`config.mk`:
```
export PLATFORM = asap7
export DESIGN_NAME = simon_game_core_flat
export DESIGN_NICKNAME = d
export VERILOG_FILES = /design/src/rtl/simon_pkg.sv /design/src/rtl/simon_game_core_if.sv /design/src/rtl/simon_btn_edge.sv /design/src/rtl/simon_game_core.sv /design/src/flat_wrapper.sv
export SDC_FILE = /design/constraint.sdc
export NUM_CORES = 1
export LEC_CHECK = 0
export BUFFER_PORTS_ARGS = -buffer_cell BUFx2_ASAP7_75t_R
export CAP_MARGIN = 20
export CORE_MARGIN = 1.2
export CORE_UTILIZATION = 50
export CORNER = WC
export DETAILED_ROUTE_END_ITERATION = 7
export PLACE_DENSITY = 0.76
export RECOVER_POWER = 25
export SLEW_MARGIN = 0
export SYNTH_ARGS = -nofsm -noshare
export SYNTH_HDL_FRONTEND = slang
export SYNTH_SLANG_ARGS = --single-unit
export TNS_END_PERCENT = 50
```
`constraint.sdc`:
```
# times in ps, capacitances in fF
create_clock -name clk -period 586 [get_ports clk]
set_input_delay 58.6 -clock clk [delete_from_list [all_inputs] [get_ports clk]]
set_output_delay 58.6 -clock clk [all_outputs]
set_load 0.5 [all_outputs]
```
`src/rtl/simon_pkg.sv`:
```
// Shared types and helpers for the Simon game engine.
// State codes, LFSR constants, one-hot decode and the LFSR step function.
package simon_pkg;

    typedef enum logic [2:0] {
        IDLE     = 3'd0,
        ADD      = 3'd1,
        SHOW_ON  = 3'd2,
        SHOW_GAP = 3'd3,
        INPUT    = 3'd4,
        WIN      = 3'd5,
        FAIL     = 3'd6
    } state_e;

    localparam logic [7:0] LFSR_SEED = 8'h01;
    localparam logic [7:0] LFSR_TAPS = 8'hB8;

    function automatic logic [7:0] onehot(input logic [2:0] v);
        return 8'h01 << v;
    endfunction

    // 8-bit Galois step: shift right, fold taps back in when the lsb falls out
    function automatic logic [7:0] lfsr_next(input logic [7:0] q);
        return q[0] ? ((q >> 1) ^ LFSR_TAPS) : (q >> 1);
    endfunction

endpackage

```
`src/rtl/simon_game_core_if.sv`:
```
// Pin-side bundle of the Simon engine: pacing/start/buttons in, LEDs and debug out.
// master drives the stimulus side, slave is the game core.
interface simon_game_core_if #(
    parameter int NUM_BTN = 4,
    parameter int MAX_LEN = 16
);
    localparam int IDX_W = $clog2(NUM_BTN);
    localparam int LEN_W = $clog2(MAX_LEN + 1);

    logic               tick;
    logic               start;
    logic [NUM_BTN-1:0] btn;
    logic [NUM_BTN-1:0] led;
    logic               error_led;
    logic               win_led;
    logic [LEN_W-1:0]   round_len;
    logic [IDX_W-1:0]   cur_val;
    logic [2:0]         state;

    modport master (
        output tick, start, btn,
        input  led, error_led, win_led, round_len, cur_val, state
    );

    modport slave (
        input  tick, start, btn,
        output led, error_led, win_led, round_len, cur_val, state
    );

endinterface

```
`src/rtl/simon_btn_edge.sv`:
```
// Button front end: 2-flop synchroniser, rising-edge detect, lowest-index priority.
// Simultaneous rises collapse to the lowest index; the rest are dropped.
module simon_btn_edge #(
    parameter int NUM_BTN = 4,
    parameter int IDX_W   = $clog2(NUM_BTN)
) (
    input  logic               clk,
    input  logic               reset,
    input  logic [NUM_BTN-1:0] btn,
    output logic               press_valid,
    output logic [IDX_W-1:0]   press_val,
    output logic [NUM_BTN-1:0] level
);

    logic [NUM_BTN-1:0] s1, s2, rise;

    always_ff @(posedge clk or posedge reset) begin
        if (reset) begin
            s1 <= '0;
            s2 <= '0;
        end else begin
            s1 <= btn;
            s2 <= s1;
        end
    end

    assign rise        = s1 & ~s2;
    assign press_valid = |rise;
    assign level       = s2;

    // Scan from the top down so the lowest set index is the last one written
    always_comb begin
        press_val = '0;
        for (int i = NUM_BTN - 1; i >= 0; i--) begin
            if (rise[i]) press_val = IDX_W'(i);
        end
    end

endmodule

```
`src/rtl/simon_game_core.sv`:
```
// Single-clock Simon engine paced by a 1-cycle tick; sequence grows one entry per round.
// Optional SIMON_INPUT_TIMEOUT_EN: fail if no press arrives within TIMEOUT_TICKS in INPUT.
module simon_game_core
    import simon_pkg::*;
#(
    parameter int NUM_BTN       = 4,
    parameter int MAX_LEN       = 16,
    parameter int SHOW_TICKS    = 2,
    parameter int GAP_TICKS     = 1,
    parameter int TIMEOUT_TICKS = 8
) (
    input logic              clk,
    input logic              reset,
    simon_game_core_if.slave bus
);

    localparam int IDX_W    = $clog2(NUM_BTN);
    localparam int LEN_W    = $clog2(MAX_LEN + 1);
    localparam int ADDR_W   = $clog2(MAX_LEN);
    localparam int SG_MAX   = (SHOW_TICKS > GAP_TICKS) ? SHOW_TICKS : GAP_TICKS;
    localparam int TCNT_MAX = (SG_MAX > TIMEOUT_TICKS) ? SG_MAX : TIMEOUT_TICKS;
    localparam int TCNT_W   = $clog2(TCNT_MAX + 1);

    state_e              state_q, state_d;
    logic [LEN_W-1:0]    len_q, len_d;
    logic [LEN_W-1:0]    idx_q, idx_d;
    logic [TCNT_W-1:0]   tcnt_q, tcnt_d;
    logic                err_q, err_d;
    logic                win_q, win_d;
    logic [7:0]          lfsr_q;
    logic [IDX_W-1:0]    mem [MAX_LEN];
    logic [IDX_W-1:0]    cur_mem;
    logic                last_idx;

    logic                press_valid;
    logic [IDX_W-1:0]    press_val;
    logic [NUM_BTN-1:0]  level;
    logic [7:0]          oh;

    simon_btn_edge #(.NUM_BTN(NUM_BTN), .IDX_W(IDX_W)) u_btn (
        .clk        (clk),
        .reset      (reset),
        .btn        (bus.btn),
        .press_valid(press_valid),
        .press_val  (press_val),
        .level      (level)
    );

    assign cur_mem  = mem[idx_q[ADDR_W-1:0]];
    assign last_idx = (idx_q == len_q - LEN_W'(1));

    always_ff @(posedge clk or posedge reset) begin
        if (reset) begin
            state_q <= IDLE;
            len_q   <= '0;
            idx_q   <= '0;
            tcnt_q  <= '0;
            err_q   <= 1'b0;
            win_q   <= 1'b0;
            lfsr_q  <= LFSR_SEED;
        end else begin
            state_q <= state_d;
            len_q   <= len_d;
            idx_q   <= idx_d;
            tcnt_q  <= tcnt_d;
            err_q   <= err_d;
            win_q   <= win_d;
            lfsr_q  <= lfsr_next(lfsr_q);
        end
    end

    // Sequence RAM is deliberately unreset; only entries below round_len are ever read
    always_ff @(posedge clk) begin
        if (state_q == ADD) mem[len_q[ADDR_W-1:0]] <= lfsr_q[IDX_W-1:0];
    end

    always_comb begin
        state_d = state_q;
        len_d   = len_q;
        idx_d   = idx_q;
        tcnt_d  = tcnt_q;
        err_d   = err_q;
        win_d   = win_q;
        unique case (state_q)
            IDLE, WIN, FAIL: begin
                if (bus.start) begin
                    len_d   = '0;
                    err_d   = 1'b0;
                    win_d   = 1'b0;
                    state_d = ADD;
                end
            end
            ADD: begin
                len_d   = len_q + LEN_W'(1);
                idx_d   = '0;
                tcnt_d  = '0;
                state_d = SHOW_ON;
            end
            SHOW_ON: begin
                if (bus.tick) begin
                    if (tcnt_q == TCNT_W'(SHOW_TICKS - 1)) begin
                        tcnt_d  = '0;
                        state_d = SHOW_GAP;
                    end else begin
                        tcnt_d = tcnt_q + TCNT_W'(1);
                    end
                end
            end
            SHOW_GAP: begin
                if (bus.tick) begin
                    if (tcnt_q == TCNT_W'(GAP_TICKS - 1)) begin
                        tcnt_d = '0;
                        if (last_idx) begin
                            idx_d   = '0;
                            state_d = INPUT;
                        end else begin
                            idx_d   = idx_q + LEN_W'(1);
                            state_d = SHOW_ON;
                        end
                    end else begin
                        tcnt_d = tcnt_q + TCNT_W'(1);
                    end
                end
            end
            INPUT: begin
                // A press wins over a coincident tick, so the timeout restarts
                if (press_valid) begin
                    if (press_val == cur_mem) begin
                        if (!last_idx) begin
                            idx_d  = idx_q + LEN_W'(1);
                            tcnt_d = '0;
                        end else if (len_q != LEN_W'(MAX_LEN)) begin
                            state_d = ADD;
                        end else begin
                            win_d   = 1'b1;
                            state_d = WIN;
                        end
                    end else begin
                        err_d   = 1'b1;
                        state_d = FAIL;
                    end
                end
`ifdef SIMON_INPUT_TIMEOUT_EN
                else if (bus.tick) begin
                    if (tcnt_q == TCNT_W'(TIMEOUT_TICKS - 1)) begin
                        err_d   = 1'b1;
                        state_d = FAIL;
                    end else begin
                        tcnt_d = tcnt_q + TCNT_W'(1);
                    end
                end
`endif
            end
            default: state_d = IDLE;
        endcase
    end

    always_comb begin
        bus.led     = '0;
        bus.cur_val = '0;
        oh          = '0;
        unique case (state_q)
            SHOW_ON: begin
                bus.cur_val = cur_mem;
                oh          = onehot(3'(cur_mem));
                bus.led     = oh[NUM_BTN-1:0];
            end
            SHOW_GAP: bus.cur_val = cur_mem;
            INPUT: begin
                bus.cur_val = cur_mem;
                bus.led     = level;
            end
            WIN:     bus.led = '1;
            default: ;
        endcase
    end

    assign bus.state     = state_q;
    assign bus.error_led = err_q;
    assign bus.win_led   = win_q;
    assign bus.round_len = len_q;

endmodule

```
`src/flat_wrapper.sv`:
```
// flat-port wrapper written by rule: the top's interface ports become plain ports
module simon_game_core_flat import simon_pkg::*;
#(
    parameter int NUM_BTN       = 4,
    parameter int MAX_LEN       = 16,
    parameter int SHOW_TICKS    = 2,
    parameter int GAP_TICKS     = 1,
    parameter int TIMEOUT_TICKS = 8
)
  (clk, reset, bus_tick, bus_start, bus_btn, bus_led, bus_error_led, bus_win_led, bus_round_len, bus_cur_val, bus_state);
  simon_game_core_if #(.NUM_BTN(NUM_BTN), .MAX_LEN(MAX_LEN)) bus_i ();
  input logic clk;
  input logic reset;
  input wire logic [$bits(bus_i.tick)-1:0] bus_tick;
  input wire logic [$bits(bus_i.start)-1:0] bus_start;
  input wire logic [$bits(bus_i.btn)-1:0] bus_btn;
  output wire logic [$bits(bus_i.led)-1:0] bus_led;
  output wire logic [$bits(bus_i.error_led)-1:0] bus_error_led;
  output wire logic [$bits(bus_i.win_led)-1:0] bus_win_led;
  output wire logic [$bits(bus_i.round_len)-1:0] bus_round_len;
  output wire logic [$bits(bus_i.cur_val)-1:0] bus_cur_val;
  output wire logic [$bits(bus_i.state)-1:0] bus_state;
  assign bus_i.tick = bus_tick;
  assign bus_i.start = bus_start;
  assign bus_i.btn = bus_btn;
  assign bus_led = bus_i.led;
  assign bus_error_led = bus_i.error_led;
  assign bus_win_led = bus_i.win_led;
  assign bus_round_len = bus_i.round_len;
  assign bus_cur_val = bus_i.cur_val;
  assign bus_state = bus_i.state;
  simon_game_core #(.NUM_BTN(NUM_BTN), .MAX_LEN(MAX_LEN), .SHOW_TICKS(SHOW_TICKS), .GAP_TICKS(GAP_TICKS), .TIMEOUT_TICKS(TIMEOUT_TICKS)) u_core (.clk(clk), .reset(reset), .bus(bus_i));
endmodule
```
==> impl_metrics.toml, run 1 <==
[run_status]
status = "finished, violations left"
violations = "max-slew violations, negative setup slack"

[drt]
drtIter0Drc = 117
routedWlPerCell_um = 1.949
routed_via_density = 7.156
wl_m2_um = 449
drt-total-wl_mm = 1.177
route.m3.wl_um = 601
vias = 4322
ant_nets = 0
first_pass_iters = 4
wl_m4_um = 97
drcViolationCount = 0

[sta]
fin_tns_setup_ps = -36.96
finalCritPeriodShare_pct = 102.2
fmaxAchievable_mhz = 1669
fin_crit_ps = 599.1
rsz0062_at_grt = "true"
fin_ws_ps = -13.12
finalHoldViolCount = 0
setup_viol = 4
relSlewSlack_pct = -48.94
report.final.slew_viol_count = 36
tightest_slew_ps = 476.6
fin_skew_ps = 6.384

[synth]
synth_xor_area_share_pct = 3.708
ys_ff_latch = 67
synth_flop_cell = "DFFASRHQNx1"
synth_compound_area_share_pct = 27.82
syn_avg_cell_area_sq_um = 0.1351
synthAdderAreaFrac_pct = 0
synth_cells = 451
ys_seq_area_share_pct = 37.08
synth_comb_area_leader = "compound AO/OA/AOI/OAI gates"
yosys.area_share.simple_pct = 22.44
ys_types = 41
yosys_warnings = 1
ys_async_sr_fraction_pct = 52.24
syn_area_sq_um = 60.94

[power_and_ir_drop]
swShare_pct = 35.86
peakVddDrop_mv = 1.775
pwr-share-clk_pct = 23.9
intPower_w = 0.0002014
leakage_nw = 791.0
p_sw_w = 0.0001130
power_frac_comb_pct = 42.7
p_per_area_mw_per_mm2 = 4620
power_frac_seq_pct = 33.4

[layout]
antenna_cells = 0
syn2layout_area_growth_pct = 11.96
layout_common_cells = "53 x INVx1, 46 x NAND2x1, 42 x BUFx2"
layout_commonest_cell = "INVx1"
layout-drive-gt1-share_pct = 35.50
fin_nets = 527

[clock_tree]
clk_pin_slew_ps = 37
clockBufferDepth = 2
cts_tree = "done"
cts.sinks = 67
clockRootBuffer = "BUFx4"
cts.htree.levels = 3
clkLatencyLatePin_ps = 93
numCtsBuffers = 9

[global_routing]
m4_usage_pct = 2.044
grt_use_m2_pct = 18.91
grtUsagem3_pct = 16.57
grt_max_degree = 36
grt_pass1_vias = 4001
top_usage_layer = "M2"
grt_pass1_wl_mm = 1.919
overflow = 0
track_usage_pct = 8.158

[setup_path]
critPathTopFamily = "compound AO/OA/AOI/OAI gates"
cpMaxStageDelayCell = "DFFASRHQNx1"
cp.required_ps = 527
critPathMostFrequentCell = "BUFx3"
cp_cell_sequence = "BUFx3 > BUFx6f > NAND2x1 > OA211x2 > OA33x2 > AND2x4 > AND3x1 > AO221x1 > BUFx3"
critPathBufInv = 3
reg2regPathDepth = 9
cp_max_fo = 5
rr_endpoint = "u_core.bus.state[0]$_DFFE_PP0P_"
cpPeakStageDelay_ps = 101
critPathLaunchType = "register"
crit_type = "register to primary output"
worstPathArrival_ps = 541
worstSetupEndpointType = "primary output"
reg2reg_setup_slack_ps = 23
r2r-start = "u_core.idx_q[0]$_DFFE_PP0P_"

[hold_path]
min_path_type = "primary input to register"
hold_depth = 3
min_from = "bus_btn[2]"
min_to = "u_core.u_btn.s1[2]$_DFF_PP0_"

[floorplanning]
pin_count = 24
start_util_pct = 51.48
die_x_um = 13.44
die_y_um = 13.44
core-area_sq_um = 118.4
rows = 40
die_area_sq_um = 180.6

[placed_design]
portBuffers = 23
dp_hpwl_um = 848.2
pre_cts_ws_ps = 48.77
routabilityCongestion = 0.5926

[run]
maxCapViolCount = 0
cells in the mapped netlist, types with 8 or more instances:
library cell / number / share of area [%]
AND2x2: 23 / 3.3
AND3x1: 31 / 4.4
AO21x1: 25 / 3.6
AOI21x1: 18 / 3.4
BUFx2: 18 / 2.2
BUFx3: 9 / 1.3
DFFASRHQNx1: 35 / 22
DFFHQNx1: 32 / 15
INVx1: 54 / 3.9
NAND2x1: 46 / 6.6
NOR3x1: 8 / 2.1
OA211x2: 15 / 2.9
OA21x2: 31 / 5.2
OA31x2: 8 / 2.9
OR3x1: 17 / 2.4
worst max path at each step:
stage                                      startpoint                              end  cells past startpoint
final                     u_core.idx_q[0]$_DFFE_PP0P_                       bus_led[1]                      9
after global routing      u_core.idx_q[0]$_DFFE_PP0P_                       bus_led[0]                      9
after CTS                 u_core.idx_q[0]$_DFFE_PP0P_                       bus_led[1]                      9
after detailed placement  u_core.idx_q[0]$_DFFE_PP0P_  u_core.bus.state[0]$_DFFE_PP0P_                      8
after global placement    u_core.idx_q[0]$_DFFE_PP0P_  u_core.bus.state[0]$_DFFE_PP0P_                      8
after floorplan           u_core.idx_q[0]$_DFFE_PP0P_      u_core.idx_q[3]$_DFFE_PP0P_                     10
stage by stage:
stage | hold WS, ps | power [W] | instance area, sq um | util [%] | instances
5_1_grt | 9.146 | 0.0003252 | 68.23 | 57.64 | 604
4_1_cts | 12.95 | 0.0003141 | 68.25 | 57.65 | 604
3_5_place_dp | 65.52 | 0.0002220 | 64.21 | 54.24 | 566
6_report | 14.47 | 0.0003152 | 68.23 | 57.64 | 604
2_1_floorplan | 39.74 | 0.0002152 | 62.43 | - | 485
3_3_place_gp | 65.70 | 0.0002205 | 64.21 | 54.24 | 566
metal layers:
| metal | up-vias | share of wire [%] |
|---|---|---|
| M1 | 1655 | - |
| M2 | 2381 | 38 |
| M3 | 251 | 51 |
| M4 | 35 | 8.2 |
| M5 | 0 | 2.4 |
| M6 | 0 | 0 |
| M7 | - | 0 |
logic make-up (layout without fill, tap and decap cells):
family | count (synthesis) | in the layout
AO/OA/AOI/OAI | 134 | 134
XOR/XNOR | 14 | 14
buffers and inverters | 87 | 126
flip-flops | 67 | 67
other | 1 | 35
AND/OR/NAND/NOR | 148 | 148
cell type report:
cell class | instances | area (sq um)
clock buffer | 10 | 1.123
multi-input combinational | 296 | 32.97
tap | 80 | 2.333
sequential | 67 | 22.60
fill | 607 | 50.16
tie | 35 | 1.531
timing repair buffer | 54 | 4.374
inverter | 56 | 2.537
clock inverter | 6 | 0.7727
worst min-delay path, cell delays in order:
cell   delay (ps)
BUFx2          23
BUFx2          26
BUFx2          26
repair_timing:
action,in CTS,in global routing
setup buffers,12,0
gates cloned,2,0
endpoints found under the hold margin,4,0
pin swaps,2,0
hold buffers,8,0
endpoints found under the setup margin,4,4
gates resized for setup,20,0
power by group through the flow:
stage / logic [W] / registers [W] / clock network (W)
6_report: 0.000135 / 0.000105 / 0.0000754
5_1_grt: 0.000140 / 0.000105 / 0.0000794
4_1_cts: 0.000134 / 0.000105 / 0.0000755
3_5_place_dp: 0.000114 / 0.000108 / 0
3_3_place_gp: 0.000112 / 0.000108 / 0
2_1_floorplan: 0.000108 / 0.000107 / 0
flip-flops by register name (all words and copies together) (netlist names):
register	cells
u_core.u_btn.s1	4
u_core.bus.error_led	1
u_core.bus.round_len	5
u_core.bus.state	3
u_core.mem	32
u_core.tcnt_q	4
u_core.lfsr_q	8
u_core.u_btn.level	4
u_core.idx_q	5
u_core.bus.win_led	1
No activity file was read; power rests on OpenSTA's default activity.
==> inputs of run 2 (changes only) <==
--- a/config.mk
+++ b/config.mk
@@ -13,6 +13,7 @@
 export DETAILED_ROUTE_END_ITERATION = 7
 export PLACE_DENSITY = 0.76
 export RECOVER_POWER = 25
+export SETUP_SLACK_MARGIN = 50.0
 export SLEW_MARGIN = 0
 export SYNTH_ARGS = -nofsm -noshare
 export SYNTH_HDL_FRONTEND = slang
==> impl_metrics.toml, run 2 (synthesized netlist as in run 1, its figures left out) <==
[layout]
syn2layout_area_growth_pct = 13.09
layout_commonest_cell = "INVx1"
fin_nets = 533
layout-drive-gt1-share_pct = 36.79
seq_area_sq_um = 22.60
layout_common_cells = "52 x INVx1, 46 x NAND2x1, 44 x BUFx2"
finalInstanceArea_sq_um = 68.92
multiInputGateArea_sq_um = 33.11
largest_reg_flops = 32
nFillCells = 601
antenna_cells = 0

[power_and_ir_drop]
leakage_nw = 806.4
peakVddDrop_mv = 1.778
p_per_area_mw_per_mm2 = 4687

[clock_tree]
clockBufferDepth = 2
cts.htree.levels = 3
numCtsBuffers = 9
clockRootBuffer = "BUFx4"
cts_tree = "done"
cts.sinks = 67
clk_pin_slew_ps = 38
clkLatencyLatePin_ps = 92

[sta]
fin_crit_ps = 603.5
fmaxAchievable_mhz = 1657
fin_tns_setup_ps = -49.42
finalHoldViolCount = 0
setup_viol = 5
report.final.slew_viol_count = 36
tightest_slew_ps = 472.0
relSlewSlack_pct = -47.50
fin_ws_ps = -17.54
fin_skew_ps = 6.198
rsz0062_at_grt = "true"
finalCritPeriodShare_pct = 103.0

[global_routing]
grt_pass1_vias = 4004
grt_pass1_wl_mm = 1.920
overflow = 0
grt_max_degree = 36
track_usage_pct = 8.155

[floorplanning]
pin_count = 24
die_x_um = 13.44
die_y_um = 13.44
core-area_sq_um = 118.4
die_area_sq_um = 180.6
rows = 40
start_util_pct = 51.48

[hold_path]
min_path_type = "primary input to register"

[run_status]
status = "finished, violations left"
violations = "max-slew violations, negative setup slack"

[setup_path]
cp.required_ps = 527
worstSetupEndpointType = "primary output"
worstPathArrival_ps = 545
cpPeakStageDelay_ps = 101
crit_type = "register to primary output"
critPathMostFrequentCell = "BUFx3"
cp_cell_sequence = "BUFx3 > BUFx6f > NAND2x1 > OA211x2 > OA33x2 > AND2x4 > AND3x1 > AO221x1 > BUFx3"
cpMaxStageDelayCell = "DFFASRHQNx1"
critPathLaunchType = "register"
cp_max_fo = 5

[placed_design]
dp_hpwl_um = 848.2
pre_cts_ws_ps = 48.77
routabilityCongestion = 0.5926
portBuffers = 23
placedInstanceArea_sq_um = 64.21

[drt]
drt-total-wl_mm = 1.186
drtIter0Drc = 120
first_pass_iters = 4
drcViolationCount = 0
vias = 4368
ant_nets = 0
routedWlPerCell_um = 1.944
routed_via_density = 7.161

[run]
maxCapViolCount = 0
-- run 2: final cells by class --
type                    count  area share, %
clock buffers              10          1.629
clock inverters             6          1.121
inverters                  56          3.702
multi-input cells         296          48.04
flip-flops and latches     67          32.79
well taps                  80          3.385
tie cells                  35          2.221
repair buffers             60          7.108
-- run 2: worst max-delay path: cells and delay by family, from the launching register on --
| kind | cells | cell delay [ps] |
|---|---|---|
| AND/OR/NAND/NOR | 3 | 80 |
| buffers and inverters | 3 | 103 |
| flip-flops | 1 | 101 |
| AO/OA/AOI/OAI | 3 | 166 |
-- run 2: timing repair --
| action | in CTS | in global routing |
|---|---|---|
| setup buffers | 12 | 6 |
| resized for setup | 22 | 6 |
| hold buffers | 8 | 0 |
| endpoints found under the setup margin | 7 | 23 |
| pin swaps | 7 | 9 |
| endpoints found under the hold margin | 4 | 0 |
| gates cloned | 2 | 0 |
-- run 2: routing by layer --
layer	global-route usage [%]	wire length, um	vias to the layer above
M7	0	0	-
M6	0	0	0
M5	2.149	26	0
M4	2.044	106	34
M3	16.59	609	274
M2	18.87	444	2394
M1	-	-	1666
-- run 2: per-stage QoR --
stage / utilization (%) / total power (W) / hold slack [ps] / instances
4_1_cts: 57.67 / 0.0003149 / 12.95 / 604
6_report: 58.21 / 0.0003230 / 14.61 / 610
3_5_place_dp: 54.24 / 0.0002220 / 65.52 / 566
5_1_grt: 58.21 / 0.0003326 / 9.659 / 610
2_1_floorplan: - / 0.0002152 / 39.74 / 485
3_3_place_gp: 54.24 / 0.0002205 / 65.70 / 566
-- run 2: where the power goes --
group | switching, W | internal (W)
clock | 0.0000437 | 0.0000320
combinational | 0.0000653 | 0.0000761
sequential | 0.00000644 | 0.0000987
total | 0.000115 | 0.000207
-- run 2: worst paths after layout --
check                      cells after the start                        start  slack, ps                              end
setup / recovery                               9  u_core.idx_q[0]$_DFFE_PP0P_        -18                       bus_led[1]
hold / removal                                 3                   bus_btn[2]         15     u_core.u_btn.s1[2]$_DFF_PP0_
setup reg to reg                              11  u_core.idx_q[0]$_DFFE_PP0P_       -0.3  u_core.bus.state[0]$_DFFE_PP0P_
hold reg to reg                                1   u_core.lfsr_q[2]$_DFF_PP0_         69       u_core.lfsr_q[1]$_DFF_PP0_
max in group asynchronous                      2                        reset        322       u_core.lfsr_q[0]$_DFF_PP1_
min in group asynchronous                      2                        reset         94       u_core.lfsr_q[5]$_DFF_PP0_
==> inputs of run 3 (changes only) <==
--- a/config.mk
+++ b/config.mk
@@ -8,10 +8,10 @@
 export BUFFER_PORTS_ARGS = -buffer_cell BUFx2_ASAP7_75t_R
 export CAP_MARGIN = 20
 export CORE_MARGIN = 1.2
-export CORE_UTILIZATION = 50
+export CORE_UTILIZATION = 60
 export CORNER = WC
 export DETAILED_ROUTE_END_ITERATION = 7
-export PLACE_DENSITY = 0.76
+export PLACE_DENSITY = 0.87
 export RECOVER_POWER = 25
 export SETUP_SLACK_MARGIN = 50.0
 export SLEW_MARGIN = 0
==> impl_metrics.toml, run 3 (synthesized netlist as in run 1, its figures left out) <==
[run_status]
status = "finished, violations left"
violations = "max-slew violations, negative setup slack"

[global_routing]
grt_pass1_wl_mm = 1.975
track_usage_pct = 9.974
grt_max_degree = 36
grt_pass1_vias = 4057
overflow = 0

[layout]
antenna_cells = 0
final_cell_count_no_fill = 609
final_core_util_pct = 71.88
nFillCells = 431
syn2layout_area_growth_pct = 14.52
layout-drive-gt1-share_pct = 37.43
layout_common_cells = "55 x BUFx2, 52 x INVx1, 46 x NAND2x1"
layout_commonest_cell = "BUFx2"
largest_reg_flops = 32
fin_nets = 540

[sta]
relSlewSlack_pct = -44.87
fmaxAchievable_mhz = 1674
finalHoldViolCount = 0
setup_viol = 4
fin_ws_ps = -11.47
report.final.slew_viol_count = 36
fin_skew_ps = 11.84
rsz0062_at_grt = "true"
fin_crit_ps = 597.5
whs_ps = 9.436
finalCritPeriodShare_pct = 102.0
fin_tns_setup_ps = -39.18
tightest_slew_ps = 463.6

[placed_design]
routabilityCongestion = 0.5908
portBuffers = 23
dpl.cell_count = 560
dp_hpwl_um = 842.8

[setup_path]
cp.required_ps = 527
critPathLaunchType = "register"
cp_max_fo = 6
critPathMostFrequentCell = "BUFx3"
worstSetupEndpointType = "primary output"
worstPathArrival_ps = 539
cp_cell_sequence = "BUFx3 > BUFx6f > OA211x2 > OA33x2 > AND2x4 > AND3x1 > AO221x1 > BUFx3"
cpPeakStageDelay_ps = 111
crit_type = "register to primary output"
cpMaxStageDelayCell = "DFFASRHQNx1"
critPathTopFamily = "compound AO/OA/AOI/OAI gates"
critPathBufInv = 3

[power_and_ir_drop]
peakVddDrop_mv = 2.034
power_frac_comb_pct = 45.6
power_frac_seq_pct = 31.2
pwr-share-clk_pct = 23.2
swShare_pct = 34.02
p_sw_w = 0.0001145
p_per_area_mw_per_mm2 = 4824
intPower_w = 0.0002213
leakage_nw = 833.6

[clock_tree]
cts.sinks = 67
cts_tree = "done"
clkLatencyLatePin_ps = 99
clockRootBuffer = "BUFx2"
cts.htree.levels = 3
numCtsBuffers = 9
clockBufferDepth = 2
clk_pin_slew_ps = 55

[floorplanning]
pin_count = 24
die_area_sq_um = 155.7
core-area_sq_um = 97.10
start_util_pct = 62.76
die_y_um = 12.48
rows = 36
die_x_um = 12.48

[drt]
routed_via_density = 7.319
drtIter0Drc = 110
vias = 4457
drt-total-wl_mm = 1.235
drcViolationCount = 0
ant_nets = 0
routedWlPerCell_um = 2.028
first_pass_iters = 4

[hold_path]
min_path_type = "primary input to register"

[run]
maxCapViolCount = 0
-- run 3: changes by cell type in the layout (fill, tap and decap cells not counted), moves of 2 or more --
| cell | delta |
|---|---|
| BUFx2 | +11 |
| BUFx4 | -9 |
| BUFx3 | +3 |
| BUFx12f | +2 |
| BUFx6f | +2 |
| INVx5 | -2 |
-- run 3: cell type report --
type / instances / area [sq um] / area share, %
Clock buffer: 13 / 1.487 / 2.131
Clock inverter: 3 / 0.4957 / 0.7103
Inverter: 56 / 2.566 / 3.677
Multi-Input combinational cell: 296 / 33.08 / 47.40
Sequential cell: 67 / 22.60 / 32.38
Tap cell: 72 / 2.100 / 3.008
Tie cell: 35 / 1.531 / 2.193
Timing Repair Buffer: 67 / 5.934 / 8.502
-- run 3: final timing paths --
| kind | startpoint | endpoint | slack, ps | cells after the start |
|---|---|---|---|---|
| worst max-delay path | u_core.idx_q[0]$_DFFE_PP0P_ | bus_led[1] | -11 | 8 |
| worst max register to register | u_core.idx_q[0]$_DFFE_PP0P_ | u_core.bus.state[0]$_DFFE_PP0P_ | 7 | 12 |
| worst min register to register | u_core.lfsr_q[3]$_DFF_PP0_ | u_core.lfsr_q[2]$_DFF_PP0_ | 57 | 1 |
| min in group asynchronous | reset | u_core.u_btn.level[0]$_DFF_PP0_ | 80 | 2 |
| worst min-delay path | bus_btn[1] | u_core.u_btn.s1[1]$_DFF_PP0_ | 9 | 3 |
| max in group asynchronous | reset | u_core.lfsr_q[0]$_DFF_PP1_ | 325 | 2 |
-- run 3: power by group through the flow --
stage	combinational (W)	clock [W]	sequential [W]
floorplan	0.000108	0	0.000107
global placement	0.000110	0	0.000109
detailed placement	0.000112	0	0.000110
CTS	0.000146	0.0000781	0.000105
global route	0.000158	0.0000823	0.000106
finish	0.000153	0.0000781	0.000105
-- run 3: layer usage --
layer	routed length (um)	vias to the layer above	global-route usage [%]
M7	0	-	0
M6	0	0	0
M2	408	2396	22.26
M3	646	339	21.07
M1	-	1681	-
M5	32	0	2.580
M4	148	41	2.424
-- run 3: stage by stage --
| stage | setup slack, ps | total power, W | area (sq um) |
|---|---|---|---|
| floorplan | 72.94 | 0.0002152 | 62.43 |
| global placement | 39.04 | 0.0002198 | 64.15 |
| detailed placement | 31.44 | 0.0002219 | 64.15 |
| CTS | -8.549 | 0.0003291 | 69.30 |
| global route | -28.60 | 0.0003463 | 69.79 |
| finish | -11.47 | 0.0003367 | 69.79 |
-- run 3: worst min-delay path: cells and delay by family --
family | cells | cell delay [ps]
buffers and inverters | 3 | 77
-- run 3: what timing repair did --
item / CTS / global route
resized for setup: 32 / 3
endpoints found under the hold margin: 4 / 2
hold buffers: 8 / 2
pin swaps: 24 / 10
setup buffers: 18 / 3
endpoints found under the setup margin: 19 / 19
gates cloned: 2 / 0
